### src/rtl/pipe_register.sv
// DEPTH-stage valid/ready pipeline register with clock enable and flush.
// Define PIPE_REGISTER_OCCUPANCY_EN to add the registered occupancy port.
module pipe_register #(
  parameter int                    WORD_WIDTH  = 32,
  parameter int                    DEPTH       = 2,
  parameter logic [WORD_WIDTH-1:0] RESET_VALUE = '0
) (
  input  logic                  clk,
  input  logic                  reset,
  input  logic                  clk_en,
  input  logic                  flush,
  input  logic                  s_valid,
  output logic                  s_ready,
  input  logic [WORD_WIDTH-1:0] s_data,
  output logic                  m_valid,
  input  logic                  m_ready,
  output logic [WORD_WIDTH-1:0] m_data
`ifdef PIPE_REGISTER_OCCUPANCY_EN
  ,
  output logic [$clog2(DEPTH+1)-1:0] occupancy
`endif
);

  logic [DEPTH-1:0]                 r_valid;
  logic [DEPTH-1:0][WORD_WIDTH-1:0] r_data;
  logic [DEPTH-1:0]                 w_adv;
  logic                             w_room;
  logic                             w_in_fire;

  // Walk from the output side: each stage learns whether the next one frees up.
  always_comb begin : adv_chain
    logic room;
    logic adv;
    w_adv = '0;
    room  = m_ready && clk_en;
    for (int k = DEPTH - 1; k >= 0; k--) begin
      adv      = r_valid[k] && room;
      w_adv[k] = adv;
      room     = !r_valid[k] || adv;
    end
    w_room = room;
  end

  assign s_ready   = clk_en && !flush && w_room;
  assign w_in_fire = s_valid && s_ready;
  assign m_valid   = r_valid[DEPTH-1] && clk_en;
  assign m_data    = r_data[DEPTH-1];

  always_ff @(posedge clk) begin
    if (reset) begin
      r_valid <= '0;
      r_data  <= {DEPTH{RESET_VALUE}};
    end else if (clk_en) begin
      if (flush) begin
        r_valid <= '0;
      end else begin
        r_valid[0] <= w_in_fire || (r_valid[0] && !w_adv[0]);
        if (w_in_fire) r_data[0] <= s_data;
        for (int k = 1; k < DEPTH; k++) begin
          r_valid[k] <= w_adv[k-1] || (r_valid[k] && !w_adv[k]);
          if (w_adv[k-1]) r_data[k] <= r_data[k-1];
        end
      end
    end
  end

`ifdef PIPE_REGISTER_OCCUPANCY_EN
  localparam int OW = $clog2(DEPTH + 1);

  logic          w_out_fire;
  logic [OW-1:0] r_occ;

  assign w_out_fire = w_adv[DEPTH-1];
  assign occupancy  = r_occ;

  always_ff @(posedge clk) begin
    if (reset) begin
      r_occ <= '0;
    end else if (clk_en) begin
      if (flush)
        r_occ <= '0;
      else if (w_in_fire && !w_out_fire)
        r_occ <= r_occ + OW'(1);
      else if (!w_in_fire && w_out_fire)
        r_occ <= r_occ - OW'(1);
    end
  end
`endif

endmodule

### config.mk
export PLATFORM = asap7
export DESIGN_NAME = pipe_register
export DESIGN_NICKNAME = d
export VERILOG_FILES = /design/src/rtl/pipe_register.sv
export SDC_FILE = /design/constraint.sdc
export NUM_CORES = 1
export LEC_CHECK = 0
export BUFFER_PORTS_ARGS = -buffer_cell BUFx2_ASAP7_75t_R
export CORE_UTILIZATION = 28
export CORNER = TC
export CTS_BUF_LIST = BUFx8_ASAP7_75t_R
export DETAILED_ROUTE_END_ITERATION = 12
export PLACE_DENSITY = 0.46
export SLEW_MARGIN = 10
export SYNTH_ARGS = -nofsm -noshare
export SYNTH_HDL_FRONTEND = slang
export SYNTH_SLANG_ARGS = --single-unit
### constraint.sdc
# times in ps, capacitances in fF
create_clock -name clk -period 588 [get_ports clk]
set_input_delay 117.6 -clock clk [delete_from_list [all_inputs] [get_ports clk]]
set_output_delay 117.6 -clock clk [all_outputs]
set_load 5 [all_outputs]
### asap7_excerpts/config.mk
# Excerpt of asap7/config.mk
# The design's config.mk overrides what is set with ?=.
export DONT_USE_CELLS          = *x1p*_ASAP7* *xp*_ASAP7*
export DONT_USE_CELLS          += SDF* ICG*
export PLACE_DENSITY ?= 0.60
export MIN_ROUTING_LAYER       ?= M2
export MIN_CLK_ROUTING_LAYER   ?= M4
export MAX_ROUTING_LAYER       ?= M7
### asap7_excerpts/tech.lef
# Excerpt of asap7/lef/asap7_tech_1x_201209.lef
LAYER M2
  TYPE ROUTING ;
  DIRECTION HORIZONTAL ;
  WIDTH 0.018 ;
  PITCH 0.045 0.036 ;
END M2
LAYER M3
  TYPE ROUTING ;
  DIRECTION VERTICAL ;
  PITCH 0.036 ;
  WIDTH 0.018 ;
END M3
LAYER M4
  TYPE ROUTING ;
  DIRECTION HORIZONTAL ;
  PITCH 0.048 ;
  WIDTH 0.024 ;
END M4
LAYER M5
  TYPE ROUTING ;
  DIRECTION VERTICAL ;
  PITCH 0.048 ;
  WIDTH 0.024 ;
END M5
LAYER M6
  TYPE ROUTING ;
  DIRECTION HORIZONTAL ;
  PITCH 0.064 ;
  WIDTH 0.032 ;
END M6
LAYER M7
  TYPE ROUTING ;
  DIRECTION VERTICAL ;
  PITCH 0.064 ;
  WIDTH 0.032 ;
  TYPE ROUTING ;
  DIRECTION VERTICAL ;
END M7
# Excerpt of asap7/lef/asap7sc7p5t_28_R_1x_220121a.lef
SITE asap7sc7p5t
  CLASS CORE ;
  SIZE 0.054 BY 0.270 ;
END asap7sc7p5t
### asap7_excerpts/setRC.tcl
# Excerpt of asap7/setRC.tcl
# kohm/um and fF/um, for estimates until the routed wires are extracted.
set_layer_rc -layer M2 -resistance 4.62311E-02 -capacitance 1.84542E-01
set_layer_rc -layer M3 -resistance 3.63251E-02 -capacitance 1.53955E-01
set_layer_rc -layer M4 -resistance 2.03083E-02 -capacitance 1.89434E-01
set_layer_rc -layer M5 -resistance 1.93005E-02 -capacitance 1.71593E-01
set_layer_rc -layer M6 -resistance 1.18619E-02 -capacitance 1.76146E-01
set_layer_rc -layer M7 -resistance 1.25311E-02 -capacitance 1.47030E-01
set_wire_rc -signal -resistance 3.23151E-02 -capacitance 1.73323E-01
set_wire_rc -clock -resistance 5.13971E-02 -capacitance 1.44549E-01
### asap7_excerpts/cells.lib
/* An excerpt, not the whole library; the values are those that the flow read. Cells: for some kinds
   of gate, the type with the most total area after synthesis of the first run. Some cells of the
   worst setup path after synthesis of the first run are included. Some of that path's arcs have
   their delay table, in full. The other tables are samples, cut to their first index points. Units
   and nominal conditions, the same in each file, are given once. Other cells, attributes and tables
   are omitted. */
/* asap7/lib/NLDM/asap7sc7p5t_INVBUF_RVT_TT_nldm_220122.lib.gz */
library (asap7sc7p5t_INVBUF_RVT_TT_nldm_211120) {
  delay_model : table_lookup;
  capacitive_load_unit (1,ff);
  leakage_power_unit : "1pW";
  time_unit : "1ps";
  voltage_unit : "1V";
  nom_temperature : 25;
  nom_voltage : 0.7;
  operating_conditions (PVT_0P7V_25C) {
    process : 1;
    temperature : 25;
    voltage : 0.7;
  }
  cell (BUFx2_ASAP7_75t_R) {
    area : 0.0729;
    leakage_power () {
      value : 136.426;
    }
    pin (Y) {
      direction : output;
      function : "A";
    }
    pin (A) {
      direction : input;
      capacitance : 0.534279;
      rise_capacitance : 0.534279;
      fall_capacitance : 0.53423;
    }
  }
  cell (INVx1_ASAP7_75t_R) {
    area : 0.04374;
    leakage_power () {
      value : 51.1588;
    }
    pin (Y) {
      direction : output;
      function : "!A";
    }
    pin (A) {
      direction : input;
      capacitance : 0.619928;
      rise_capacitance : 0.619928;
      fall_capacitance : 0.619647;
    }
  }
}
/* asap7/lib/NLDM/asap7sc7p5t_OA_RVT_TT_nldm_211120.lib.gz */
library (asap7sc7p5t_OA_RVT_TT_nldm_211120) {
  cell (OA211x2_ASAP7_75t_R) {
    area : 0.11664;
    leakage_power () {
      value : 158.446;
    }
    pin (Y) {
      direction : output;
      function : "(A1 * B * C) + (A2 * B * C)";
    }
    pin (A1) {
      direction : input;
      capacitance : 0.488092;
      rise_capacitance : 0.483123;
      fall_capacitance : 0.488092;
    }
    pin (A2) {
      direction : input;
      capacitance : 0.516908;
      rise_capacitance : 0.516651;
      fall_capacitance : 0.516908;
    }
    pin (B) {
      direction : input;
      capacitance : 0.393812;
      rise_capacitance : 0.393812;
      fall_capacitance : 0.387549;
    }
    pin (C) {
      direction : input;
      capacitance : 0.404454;
      rise_capacitance : 0.404454;
      fall_capacitance : 0.395856;
    }
  }
}
/* asap7/lib/NLDM/asap7sc7p5t_SEQ_RVT_TT_nldm_220123.lib */
library (asap7sc7p5t_SEQ_RVT_TT_nldm_220123) {
  power_lut_template (passive_power_template_7x1) {
    variable_1 : input_transition_time;
  }
  cell (DFFHQNx1_ASAP7_75t_R) {
    area : 0.2916;
    leakage_power () {
      value : 229.737;
    }
    pin (QN) {
      direction : output;
      function : "IQN";
    }
    pin (CLK) {
      direction : input;
      capacitance : 0.474736;
      rise_capacitance : 0.474467;
      fall_capacitance : 0.474736;
      internal_power () {
        when : "(!D * !QN)";
        fall_power (passive_power_template_7x1) {
          index_1 ("5, 10");
          values ( \
            "0.573837, 0.570405" \
          );
        }
      }
    }
    pin (D) {
      direction : input;
      capacitance : 0.558822;
      rise_capacitance : 0.558822;
      fall_capacitance : 0.555706;
    }
    ff (IQN,IQNN) {
      clocked_on : "CLK";
      next_state : "!D";
    }
  }
}
/* asap7/lib/NLDM/asap7sc7p5t_SIMPLE_RVT_TT_nldm_211120.lib.gz */
library (asap7sc7p5t_SIMPLE_RVT_TT_nldm_211120) {
  lu_table_template (delay_template_7x7_x1) {
    variable_1 : input_net_transition;
    variable_2 : total_output_net_capacitance;
  }
  cell (NAND2x1_ASAP7_75t_R) {
    area : 0.08748;
    leakage_power () {
      value : 91.2355;
    }
    pin (Y) {
      direction : output;
      function : "(!A) + (!B)";
    }
    pin (A) {
      direction : input;
      capacitance : 0.990183;
      rise_capacitance : 0.990183;
      fall_capacitance : 0.953971;
    }
    pin (B) {
      direction : input;
      capacitance : 0.990331;
      rise_capacitance : 0.988843;
      fall_capacitance : 0.990331;
    }
  }
  cell (NOR3x1_ASAP7_75t_R) {
    area : 0.16038;
    pin (Y) {
      direction : output;
      function : "(!A * !B * !C)";
      timing () {
        related_pin : "C";
        timing_sense : negative_unate;
        timing_type : combinational;
        cell_rise (delay_template_7x7_x1) {
          index_1 ("5, 10, 20, 40, 80, 160, 320");
          index_2 ("0.72, 1.44, 2.88, 5.76, 11.52, 23.04, 46.08");
          values ( \
            "12.0321, 14.9202, 20.6412, 31.9826, 54.6445, 99.9219, 190.471", \
            "13.4877, 16.3987, 22.1315, 33.496, 56.1816, 101.453, 191.986", \
            "15.7965, 18.8082, 24.5645, 35.9626, 58.6517, 103.944, 194.475", \
            "18.843, 22.2497, 28.55, 40.202, 62.868, 108.166, 198.748", \
            "22.5935, 26.7052, 34.0624, 47.1156, 70.664, 116.181, 206.668", \
            "26.2197, 31.7425, 41.047, 56.7004, 83.5172, 131.497, 222.119", \
            "27.927, 35.6728, 48.6768, 69.0319, 101.833, 156.705, 252.685" \
          );
        }
        cell_fall (delay_template_7x7_x1) {
          index_1 ("5, 10, 20, 40, 80, 160, 320");
          index_2 ("0.72, 1.44, 2.88, 5.76, 11.52, 23.04, 46.08");
          values ( \
            "11.7411, 14.3339, 19.2922, 28.8843, 47.8116, 85.3838, 160.303", \
            "13.4164, 16.0082, 21.0258, 30.6595, 49.614, 87.1854, 162.123", \
            "16.862, 19.4781, 24.4035, 34.028, 52.8064, 90.4229, 165.378", \
            "22.7289, 25.9402, 31.5475, 41.219, 59.9413, 97.4665, 172.352", \
            "30.9844, 35.3639, 42.6859, 54.9793, 74.7082, 112.016, 186.539", \
            "42.6988, 48.478, 58.1734, 74.6701, 100.455, 141.363, 215.753", \
            "59.802, 67.2251, 80.3702, 102.63, 137.595, 191.352, 274.536" \
          );
        }
      }
    }
    pin (A) {
      direction : input;
      capacitance : 1.31584;
      rise_capacitance : 1.31584;
      fall_capacitance : 1.31276;
    }
    pin (B) {
      direction : input;
      capacitance : 1.27821;
      rise_capacitance : 1.22697;
      fall_capacitance : 1.27821;
    }
    pin (C) {
      direction : input;
      capacitance : 1.2352;
      rise_capacitance : 1.17855;
      fall_capacitance : 1.2352;
    }
  }
}
* Use of the excerpt's cells after synthesis of the first run
Instances and area:
- DFFHQNx1 | number 66, area of all instances 19.246 um2
- OA211x2 | number 63, area of all instances 7.348 um2
- NAND2x1 | number 63, area of all instances 5.511 um2
- BUFx2 | number 41, area of all instances 2.989 um2
- INVx1 | number 67, area of all instances 2.931 um2
- NOR3x1 | number 2, area of all instances 0.321 um2
- other types (13) | number 27, area of all instances 3.222 um2
- total | number 329, area of all instances 41.568 um2

* Slew, load and delay along the worst setup path after synthesis of the first run
Ideal clock, no wire load.
Launch: path kind input -> output, arrival at the input port 117.6 ps
Arcs:
- NOR3x1 | pins C -> Y, edges fall -> rise, input slew 0.0 ps, fanout 2, output load 1.73 fF, arc delay 14.6 ps
- NOR3x1 | pins C -> Y, edges rise -> fall, input slew 28.7 ps, fanout 1, output load 5.00 fF, arc delay 34.6 ps
At the end point: arrival time 166.8 ps, data required time 470.4 ps, path slack 303.6 ps

==> results of run 1 <==
[cells by family after synthesis]
kind of cell | count (synthesis) | share of synthesized area, %
compound gates | 68 | 18.91
flops | 66 | 46.30
simple gates | 75 | 16.20
buf+inv | 120 | 18.59
[area by class of cell]
cell class / count / area, µm²
clock inverter: 5 / 0.3353
clock buffer: 11 / 1.925
inverter: 68 / 2.989
tap: 88 / 2.566
sequential: 66 / 19.25
fill: 706 / 97.25
timing repair buffer: 74 / 5.438
multi-input combinational: 143 / 14.59
[flip-flops by register name, indices dropped and copies added (netlist names)]
register / flops
m_data: 32
r_data: 32
r_valid: 2
[metrics by stage]
stage,util (%),instance area (µm²),setup WS [ps]
final,32.63,47.09,247.8
after global routing,32.63,47.09,257.6
after detailed placement,31.06,44.83,217.3
after global placement,31.06,44.83,222.2
after CTS,32.63,47.09,260.4
after floorplan,-,41.57,303.6
[layout by cell type, fill, tap and decap left out]
| master | instances |
|---|---|
| NAND2x1 | 63 |
| AO21x1 | 2 |
| INVx1 | 67 |
| INVx3 | 3 |
| BUFx3 | 3 |
| BUFx2 | 71 |
| OR4x1 | 2 |
| DFFHQNx1 | 66 |
| OR3x1 | 3 |
| OR2x2 | 1 |
| NOR3x1 | 2 |
| OA211x2 | 63 |
| AOI21x1 | 2 |
| AND2x2 | 1 |
| BUFx8 | 11 |
| NOR2x1 | 3 |
| INVx2 | 3 |
| OA21x2 | 1 |
[worst max-delay path: stages]
cell	delay [ps]
BUFx2	20
NOR3x1	21
OR4x1	41
BUFx3	50
NAND2x1	37
OA211x2	33
[path summary, 6_finish.rpt]
check	to	slack (ps)	cells after the start
min	m_data[7]$_SDFFE_PP0P_	73	2
max	r_data[1]$_SDFFE_PP0P_	248	6
max reg2reg	r_data[0]$_SDFFE_PP0P_	256	5
min reg2reg	m_data[7]$_SDFFE_PP0P_	73	2
[metal layers]
layer / wire length (µm) / vias up
M7: 0 / -
M6: 0 / 0
M5: 40 / 0
M4: 65 / 46
M3: 286 / 111
M2: 295 / 1316
M1: - / 1076
[power by group through the flow]
| stage | registers, W | clock network, W | logic [W] |
|---|---|---|---|
| 2_1_floorplan | 0.000147 | 0 | 0.0000202 |
| 3_3_place_gp | 0.000147 | 0 | 0.0000247 |
| 3_5_place_dp | 0.000147 | 0 | 0.0000248 |
| 4_1_cts | 0.000143 | 0.000119 | 0.0000249 |
| 5_1_grt | 0.000143 | 0.000124 | 0.0000262 |
| 6_report | 0.000143 | 0.000116 | 0.0000247 |
==> flow_metrics.tcl, run 1 <==
set metrics [dict create \
    viasPerCell 5.602 \
    totalPowerFinal_w 0.0002838 \
    switching_share_pct 23.05 \
    grt_use_total_pct 4.507 \
    area_growth_pct 13.29 \
    finalMaxSlewViolations 0 \
    period_needed_ps 340.2 \
    peakVddDrop_uv 1295 \
    fp.dieH_um 14.18 \
    die_area_um2 201.2 \
    cts_tree "done" \
    ys_seq_area_share_pct 46.30 \
    drc 0 \
    cp-start-kind "input port" \
    hold_class "flop to flop" \
    drt-initial-drc-count 81 \
    cap_violations 0 \
    post_cts_resized 0 \
    finalSetupTns_ps 0 \
    ys_ff_latch 66 \
    m2_usage_pct 9.761 \
    seq_power_share_pct 50.4 \
    relSlewSlack_pct 22.44 \
    fin_hold_ws_ps 73.03 \
    worstPathMaxFanout 64 \
    core_area_um2 144.3 \
    dieWidth_um 14.18 \
    grt_setup_unrepaired "no" \
    fin_skew_ps 2.408 \
    rows 44 \
    p_per_area_nw_per_um2 6026 \
    grt_use_m3_pct 7.509 \
    crit_required_ps 627 \
    comb_power_share_pct 8.7 \
    yosysWarnings 1 \
    crit_arrival_ps 379 \
    outcome "completed" \
    grt_max_degree 65 \
    yosys.area.top_type "DFFHQNx1" \
    tightest_slew_ps 248.2 \
    synth_top_area_share_pct 46.30 \
    avgRoutedWirePerCell_um 1.510 \
    clock-sinks 66 \
    drive_above_1_share_pct 42.78 \
    dp_cells 439 \
    fmax_mhz 2939 \
    setup_viol 0 \
    start_util_pct 28.80 \
    antenna_cells 0 \
    synth_fp_nets 367 \
    nets 400 \
    syn_area_per_cell_um2 0.1263 \
    place_congestion 0.5095 \
    clockPowerShare_pct 40.9 \
    ant_nets 0 \
    path_clk_slew_ps 14 \
    io_buffer_count 71 \
    fin_crit_sh_pct 57.86 \
    synthTopCellsByArea "DFFHQNx1 46%, OA211x2 18%, NAND2x1 13%" \
    grt_pass1_wl_mm 1.126 \
    hold_start "r_data[7]$_SDFFE_PP0P_" \
    async_flop_share_pct 0 \
    grt_busiest_layer "M2" \
    clockBufferDepth 2 \
    synth.distinct_cells 19 \
    htree_levels 3 \
    dr.pass1.iters 3 \
    startpoint "m_ready" \
    ys.flop_type "DFFHQNx1" \
    crit_path_end_kind "flop" \
    dr_total_vias 2549 \
    synth_area_um2 41.57 \
    syn_inst 329 \
    p_leak_nw 43.04 \
    ctsRootBufferMaster "BUFx8" \
    grt_pass1_vias 2509 \
    overflow 0 \
    dp_hpwl_um 444.4 \
    grt_use_m4_pct 2.807 \
    hold_violations 0 \
    postCtsSetupBuffers 0 \
    stdcell_count 455 \
    hold_buffers 0 \
    yosysMostFrequentCell "INVx1" \
    switchingPower_w 0.00006542 \
    numCtsBuffers 9 \
    timing.rr.start "r_valid[1]$_SDFFE_PP0P_" \
    p_int_w 0.0002183 \
    clkLatencyLatePin_ps 53 \
    worstSetupPathType "input port to flop" \
    boundaryPins 72 \
    finalWirelength_um 687 \
    synthTopCellsByCount "67 x INVx1, 66 x DFFHQNx1, 63 x NAND2x1, 63 x OA211x2, 41 x BUFx2" \
]
No activity file was read; power rests on OpenSTA's default activity.
==> run 2: changes to the inputs <==
--- a/config.mk
+++ b/config.mk
@@ -10,7 +10,7 @@
 export CORNER = TC
 export CTS_BUF_LIST = BUFx8_ASAP7_75t_R
 export DETAILED_ROUTE_END_ITERATION = 12
-export PLACE_DENSITY = 0.46
+export PLACE_DENSITY = 0.48
 export SLEW_MARGIN = 10
 export SYNTH_ARGS = -nofsm -noshare
 export SYNTH_HDL_FRONTEND = slang
==> constraint.sdc (replaced) <==
# times in ps, capacitances in fF
create_clock -name clk -period 280 [get_ports clk]
set_input_delay 56 -clock clk [delete_from_list [all_inputs] [get_ports clk]]
set_output_delay 56 -clock clk [all_outputs]
set_load 5 [all_outputs]
==> run 2 against run 1 <==
  * Critical endpoint is now r_data[16]$_SDFFE_PP0P_
  * Sequential share of layout area down 0.46 points
  * Count of clock-buffer cells in the layout stayed put
  * Global-route usage about the same
  * Largest power group unchanged
  * Clock power increased by 110%
  * Worst hold slack worse by 56 ps
==> flow_metrics.tcl, run 2 (synthesis gave the netlist of run 1 again) <==
set metrics [dict create \
    outcome "completed" \
    worstPathCellList "NOR3x1, OR4x1, BUFx10, NAND2x1, OA211x2" \
    fin_util_pct 33.00 \
    avgRoutedWirePerCell_um 1.546 \
    worstPathMaxFanout 36 \
    crit_path_end_kind "flop" \
    drt-initial-drc-count 53 \
    dr.pass1.iters 2 \
    finalSetupTns_ps 0 \
    fin_hold_ws_ps 17.01 \
    antenna_cells 0 \
    grt_max_degree 37 \
    place_congestion 0.5125 \
    numCtsBuffers 9 \
    start_util_pct 28.80 \
    p_leak_nw 44.28 \
    core_area_um2 144.3 \
    fin_skew_ps 2.634 \
    clkLatencyLatePin_ps 53 \
    die_area_um2 201.2 \
    hold_class "input port to flop" \
    postCtsSetupBuffers 0 \
    clockBufferDepth 2 \
    ant_nets 0 \
    relSlewSlack_pct 72.91 \
    period_needed_ps 259.9 \
    place_ws_ps 21.74 \
    hold_buffers 0 \
    finalMaxSlewViolations 0 \
    cp-start-kind "flop" \
    peakVddDrop_uv 2907 \
    tightest_slew_ps 86.68 \
    hold_violations 0 \
    viasPerCell 5.526 \
    setup_slack_ps 20.07 \
    grt_use_total_pct 4.521 \
    path_clk_slew_ps 14 \
    finalWirelength_um 708 \
    fp.dieH_um 14.18 \
    post_cts_resized 0 \
    grt_pass1_vias 2454 \
    crit_path_max_incr_delay_ps 72 \
    final_common_cell "BUFx2" \
    dr_total_vias 2531 \
    layout_common_cells "71 x BUFx2, 70 x INVx1, 66 x DFFHQNx1" \
    dieWidth_um 14.18 \
    overflow 0 \
    rows 44 \
    htree_levels 3 \
    area_growth_pct 14.59 \
    io_buffer_count 71 \
    nets 403 \
    clock-sinks 66 \
    slowest_stage "DFFHQNx1" \
    grt_pass1_wl_mm 1.122 \
    grt_setup_unrepaired "no" \
    boundaryPins 72 \
    fin_crit_sh_pct 92.83 \
    setup_viol 0 \
    ctsRootBufferMaster "BUFx8" \
    p_per_area_nw_per_um2 12420 \
    drc 0 \
    crit_arrival_ps 300 \
    crit_required_ps 320 \
    dp_hpwl_um 480.9 \
    cts_tree "done" \
    cap_violations 0 \
    drive_above_1_share_pct 42.43 \
    worstSetupPathType "flop to flop" \
    fmax_mhz 3847 \
]
run 2: final cells by class:
class / instances / area, µm²
Inverter: 68 / 2.989
Fill cell: 729 / 96.71
Timing Repair Buffer: 77 / 6.051
Clock inverter: 5 / 0.2624
Multi-Input combinational cell: 143 / 14.59
Sequential cell: 66 / 19.25
Tap cell: 88 / 2.566
Clock buffer: 11 / 1.925
run 2: per-stage QoR:
stage / cell area, µm² / instances / total power [W]
6_report: 47.63 / 458 / 0.0005914
3_5_place_dp: 45.45 / 442 / 0.0003622
5_1_grt: 47.63 / 458 / 0.0006083
3_3_place_gp: 45.45 / 442 / 0.0003621
2_1_floorplan: 41.57 / 329 / 0.0003508
4_1_cts: 47.63 / 458 / 0.0005976
run 2: layer usage:
layer  track usage, %  part of all wire (%)  up-vias  routed length (µm)
M7                  0                     0        -                   0
M6                  0                     0        0                   0
M5              2.615                   5.6        0                  40
M4              2.285                   8.6       44                  61
M3              7.555                    40      107                 285
M2              10.02                    45     1298                 321
M1                  -                     -     1082                   -
run 2: path summary, 6_finish.rpt:
check | startpoint | endpoint | slack, ps | cells after the start
hold reg to reg | r_data[7]$_SDFFE_PP0P_ | m_data[7]$_SDFFE_PP0P_ | 75 | 2
hold / removal | reset | r_valid[1]$_SDFFE_PP0P_ | 17 | 2
setup / recovery | r_valid[1]$_SDFFE_PP0P_ | r_data[16]$_SDFFE_PP0P_ | 20 | 5
setup reg to reg | r_valid[1]$_SDFFE_PP0P_ | r_data[16]$_SDFFE_PP0P_ | 20 | 5
run 2: critical path: cells and delay by family (launching register included):
family / cells / cell delay, ps
buffers and inverters: 1 / 35
and+or+nand+nor: 3 / 98
DFF: 1 / 72
AOI/OAI and AO/OA: 1 / 28
run 2: where the power goes:
group | internal [W] | switching (W)
Sequential | 0.000294 | 0.00000667
Combinational | 0.0000269 | 0.0000260
Clock | 0.000137 | 0.000101
==> run 3: changes to the inputs <==
--- a/config.mk
+++ b/config.mk
@@ -5,7 +5,8 @@
 export SDC_FILE = /design/constraint.sdc
 export NUM_CORES = 1
 export LEC_CHECK = 0
-export BUFFER_PORTS_ARGS = -buffer_cell BUFx2_ASAP7_75t_R
+export BUFFER_PORTS_ARGS = -buffer_cell BUFx4_ASAP7_75t_R
+export CAP_MARGIN = 30
 export CORE_UTILIZATION = 28
 export CORNER = TC
 export CTS_BUF_LIST = BUFx8_ASAP7_75t_R
==> run 3 against run 2 <==
  * Sequential share of layout area fell by 1.5 points
  * Register-to-register slack got worse by 16 ps
  * Worst hold slack improved by 2.3 ps
  * Flip-flop and latch count did not move
  * Global-route usage rose by 0.23 points
  * Clock skew rose by 0.11 ps
  * Routed wire length fell by 0.71%
==> flow_metrics.tcl, run 3 (synthesis gave the netlist of run 1 again) <==
set metrics [dict create \
    outcome "completed" \
    final_common_cell "BUFx4" \
    hold_class "input port to flop" \
    crit_required_ps 320 \
    relSlewSlack_pct 67.05 \
    crit_buf_inv 1 \
    grt_max_degree 65 \
    cap_violations 0 \
    fin_area_um2 49.44 \
    fin_crit_sh_pct 98.67 \
    overflow 0 \
    crit_path_end_kind "flop" \
    cts_tree "done" \
    grt_setup_unrepaired "no" \
    finalSetupTns_ps 0 \
    period_needed_ps 276.3 \
    hold_violations 0 \
    finalWirelength_um 703 \
    crit_path_max_incr_delay_ps 72 \
    finalMaxSlewViolations 0 \
    dr.pass1.iters 3 \
    tightest_slew_ps 105.5 \
    m4_length_um 69 \
    nets 402 \
    p_per_area_nw_per_um2 11950 \
    fp.dieH_um 14.18 \
    place_congestion 0.5016 \
    post_cts_resized 0 \
    dr_total_vias 2592 \
    clockBufferDepth 2 \
    wirelength_m2_um 308 \
    htree_levels 3 \
    stdcell_count 457 \
    totalPowerFinal_w 0.0005910 \
    setup_viol 0 \
    dp_cells 441 \
    postCtsSetupBuffers 0 \
    boundaryPins 72 \
    viasPerCell 5.672 \
    p_leak_nw 48.93 \
    crit_family "simple AND/OR/NAND/NOR gates" \
    hold_buffers 0 \
    path_clk_slew_ps 15 \
    clkLatencyLatePin_ps 53 \
    clock-sinks 66 \
    grt_pass1_wl_mm 1.171 \
    ctsRootBufferMaster "BUFx8" \
    slowest_stage "DFFHQNx1" \
    grt_use_total_pct 4.749 \
    ant_nets 0 \
    dieWidth_um 14.18 \
    worstPathMaxFanout 46 \
    worstSetupPathType "flop to flop" \
    dp_hpwl_um 464.9 \
    drt-initial-drc-count 93 \
    m3_wirelength_um 280 \
    fmax_mhz 3620 \
    antenna_cells 0 \
    cp-start-kind "flop" \
    top_layer "M5" \
    avgRoutedWirePerCell_um 1.538 \
    layout_common_cells "71 x BUFx4, 67 x INVx1, 66 x DFFHQNx1" \
    die_area_um2 201.2 \
    start_util_pct 28.80 \
    area_growth_pct 18.94 \
    peakVddDrop_uv 2554 \
    grt_pass1_vias 2579 \
    fin_hold_ws_ps 19.32 \
    rows 44 \
    numCtsBuffers 9 \
    fin_skew_ps 2.741 \
    io_buffer_count 71 \
    drive_above_1_share_pct 43.09 \
    core_area_um2 144.3 \
    drc 0 \
    worstPathCellList "NOR3x1, OR4x1, BUFx6f, NAND2x1, OA211x2" \
    fill_cells 730 \
    dpl_cell_area_um2 47.31 \
    crit_arrival_ps 316 \
]
run 3: cell count changes in the layout (fill, tap and decap cells not counted), sizes merged:
cell,delta
BUF,-2
INV,+1
run 3: worst reg2reg max path: stages, from the launching register on:
cell      delay (ps)
DFFHQNx1          72
NOR3x1            30
OR4x1             48
BUFx6f            34
NAND2x1           50
OA211x2           30
run 3: routing by layer:
metal  vias up  GRT usage, %
M4          49         2.446
M7           -             0
M6           0             0
M3         130         7.679
M5           0         2.949
M1        1080             -
M2        1333         10.62
run 3: cell type report:
class                      instances  area [µm²]  share of cell area, %
sequential                        66       19.25                  38.93
clock buffer                      10       1.750                  3.539
tap                               88       2.566                  5.190
inverter                          68       2.989                  6.045
clock inverter                     6      0.3791                 0.7667
timing repair buffer              76       7.917                  16.01
multi-input combinational        143       14.59                  29.52
run 3: metrics by stage:
step,utilization [%],setup slack [ps]
after CTS,34.25,13.89
after global routing,34.25,4.079
final,34.25,3.719
after detailed placement,32.78,14.02
after floorplan,-,38.31
after global placement,32.78,17.29
run 3: path summary, 6_finish.rpt:
check                                              from  cells past startpoint                 endpoint  slack (ps)
worst max-delay path            r_valid[1]$_SDFFE_PP0P_                      5  r_data[31]$_SDFFE_PP0P_           4
worst min-delay path                              reset                      2  r_valid[1]$_SDFFE_PP0P_          19
worst max register to register  r_valid[1]$_SDFFE_PP0P_                      5  r_data[31]$_SDFFE_PP0P_           4
worst min register to register   r_data[7]$_SDFFE_PP0P_                      2   m_data[7]$_SDFFE_PP0P_          73
run 3: report_power, final:
| group | switching (W) | internal (W) | total, W |
|---|---|---|---|
| logic | 0.0000256 | 0.0000329 | 0.0000586 |
| registers | 0.00000673 | 0.000294 | 0.000300 |
| clock network | 0.000105 | 0.000127 | 0.000232 |
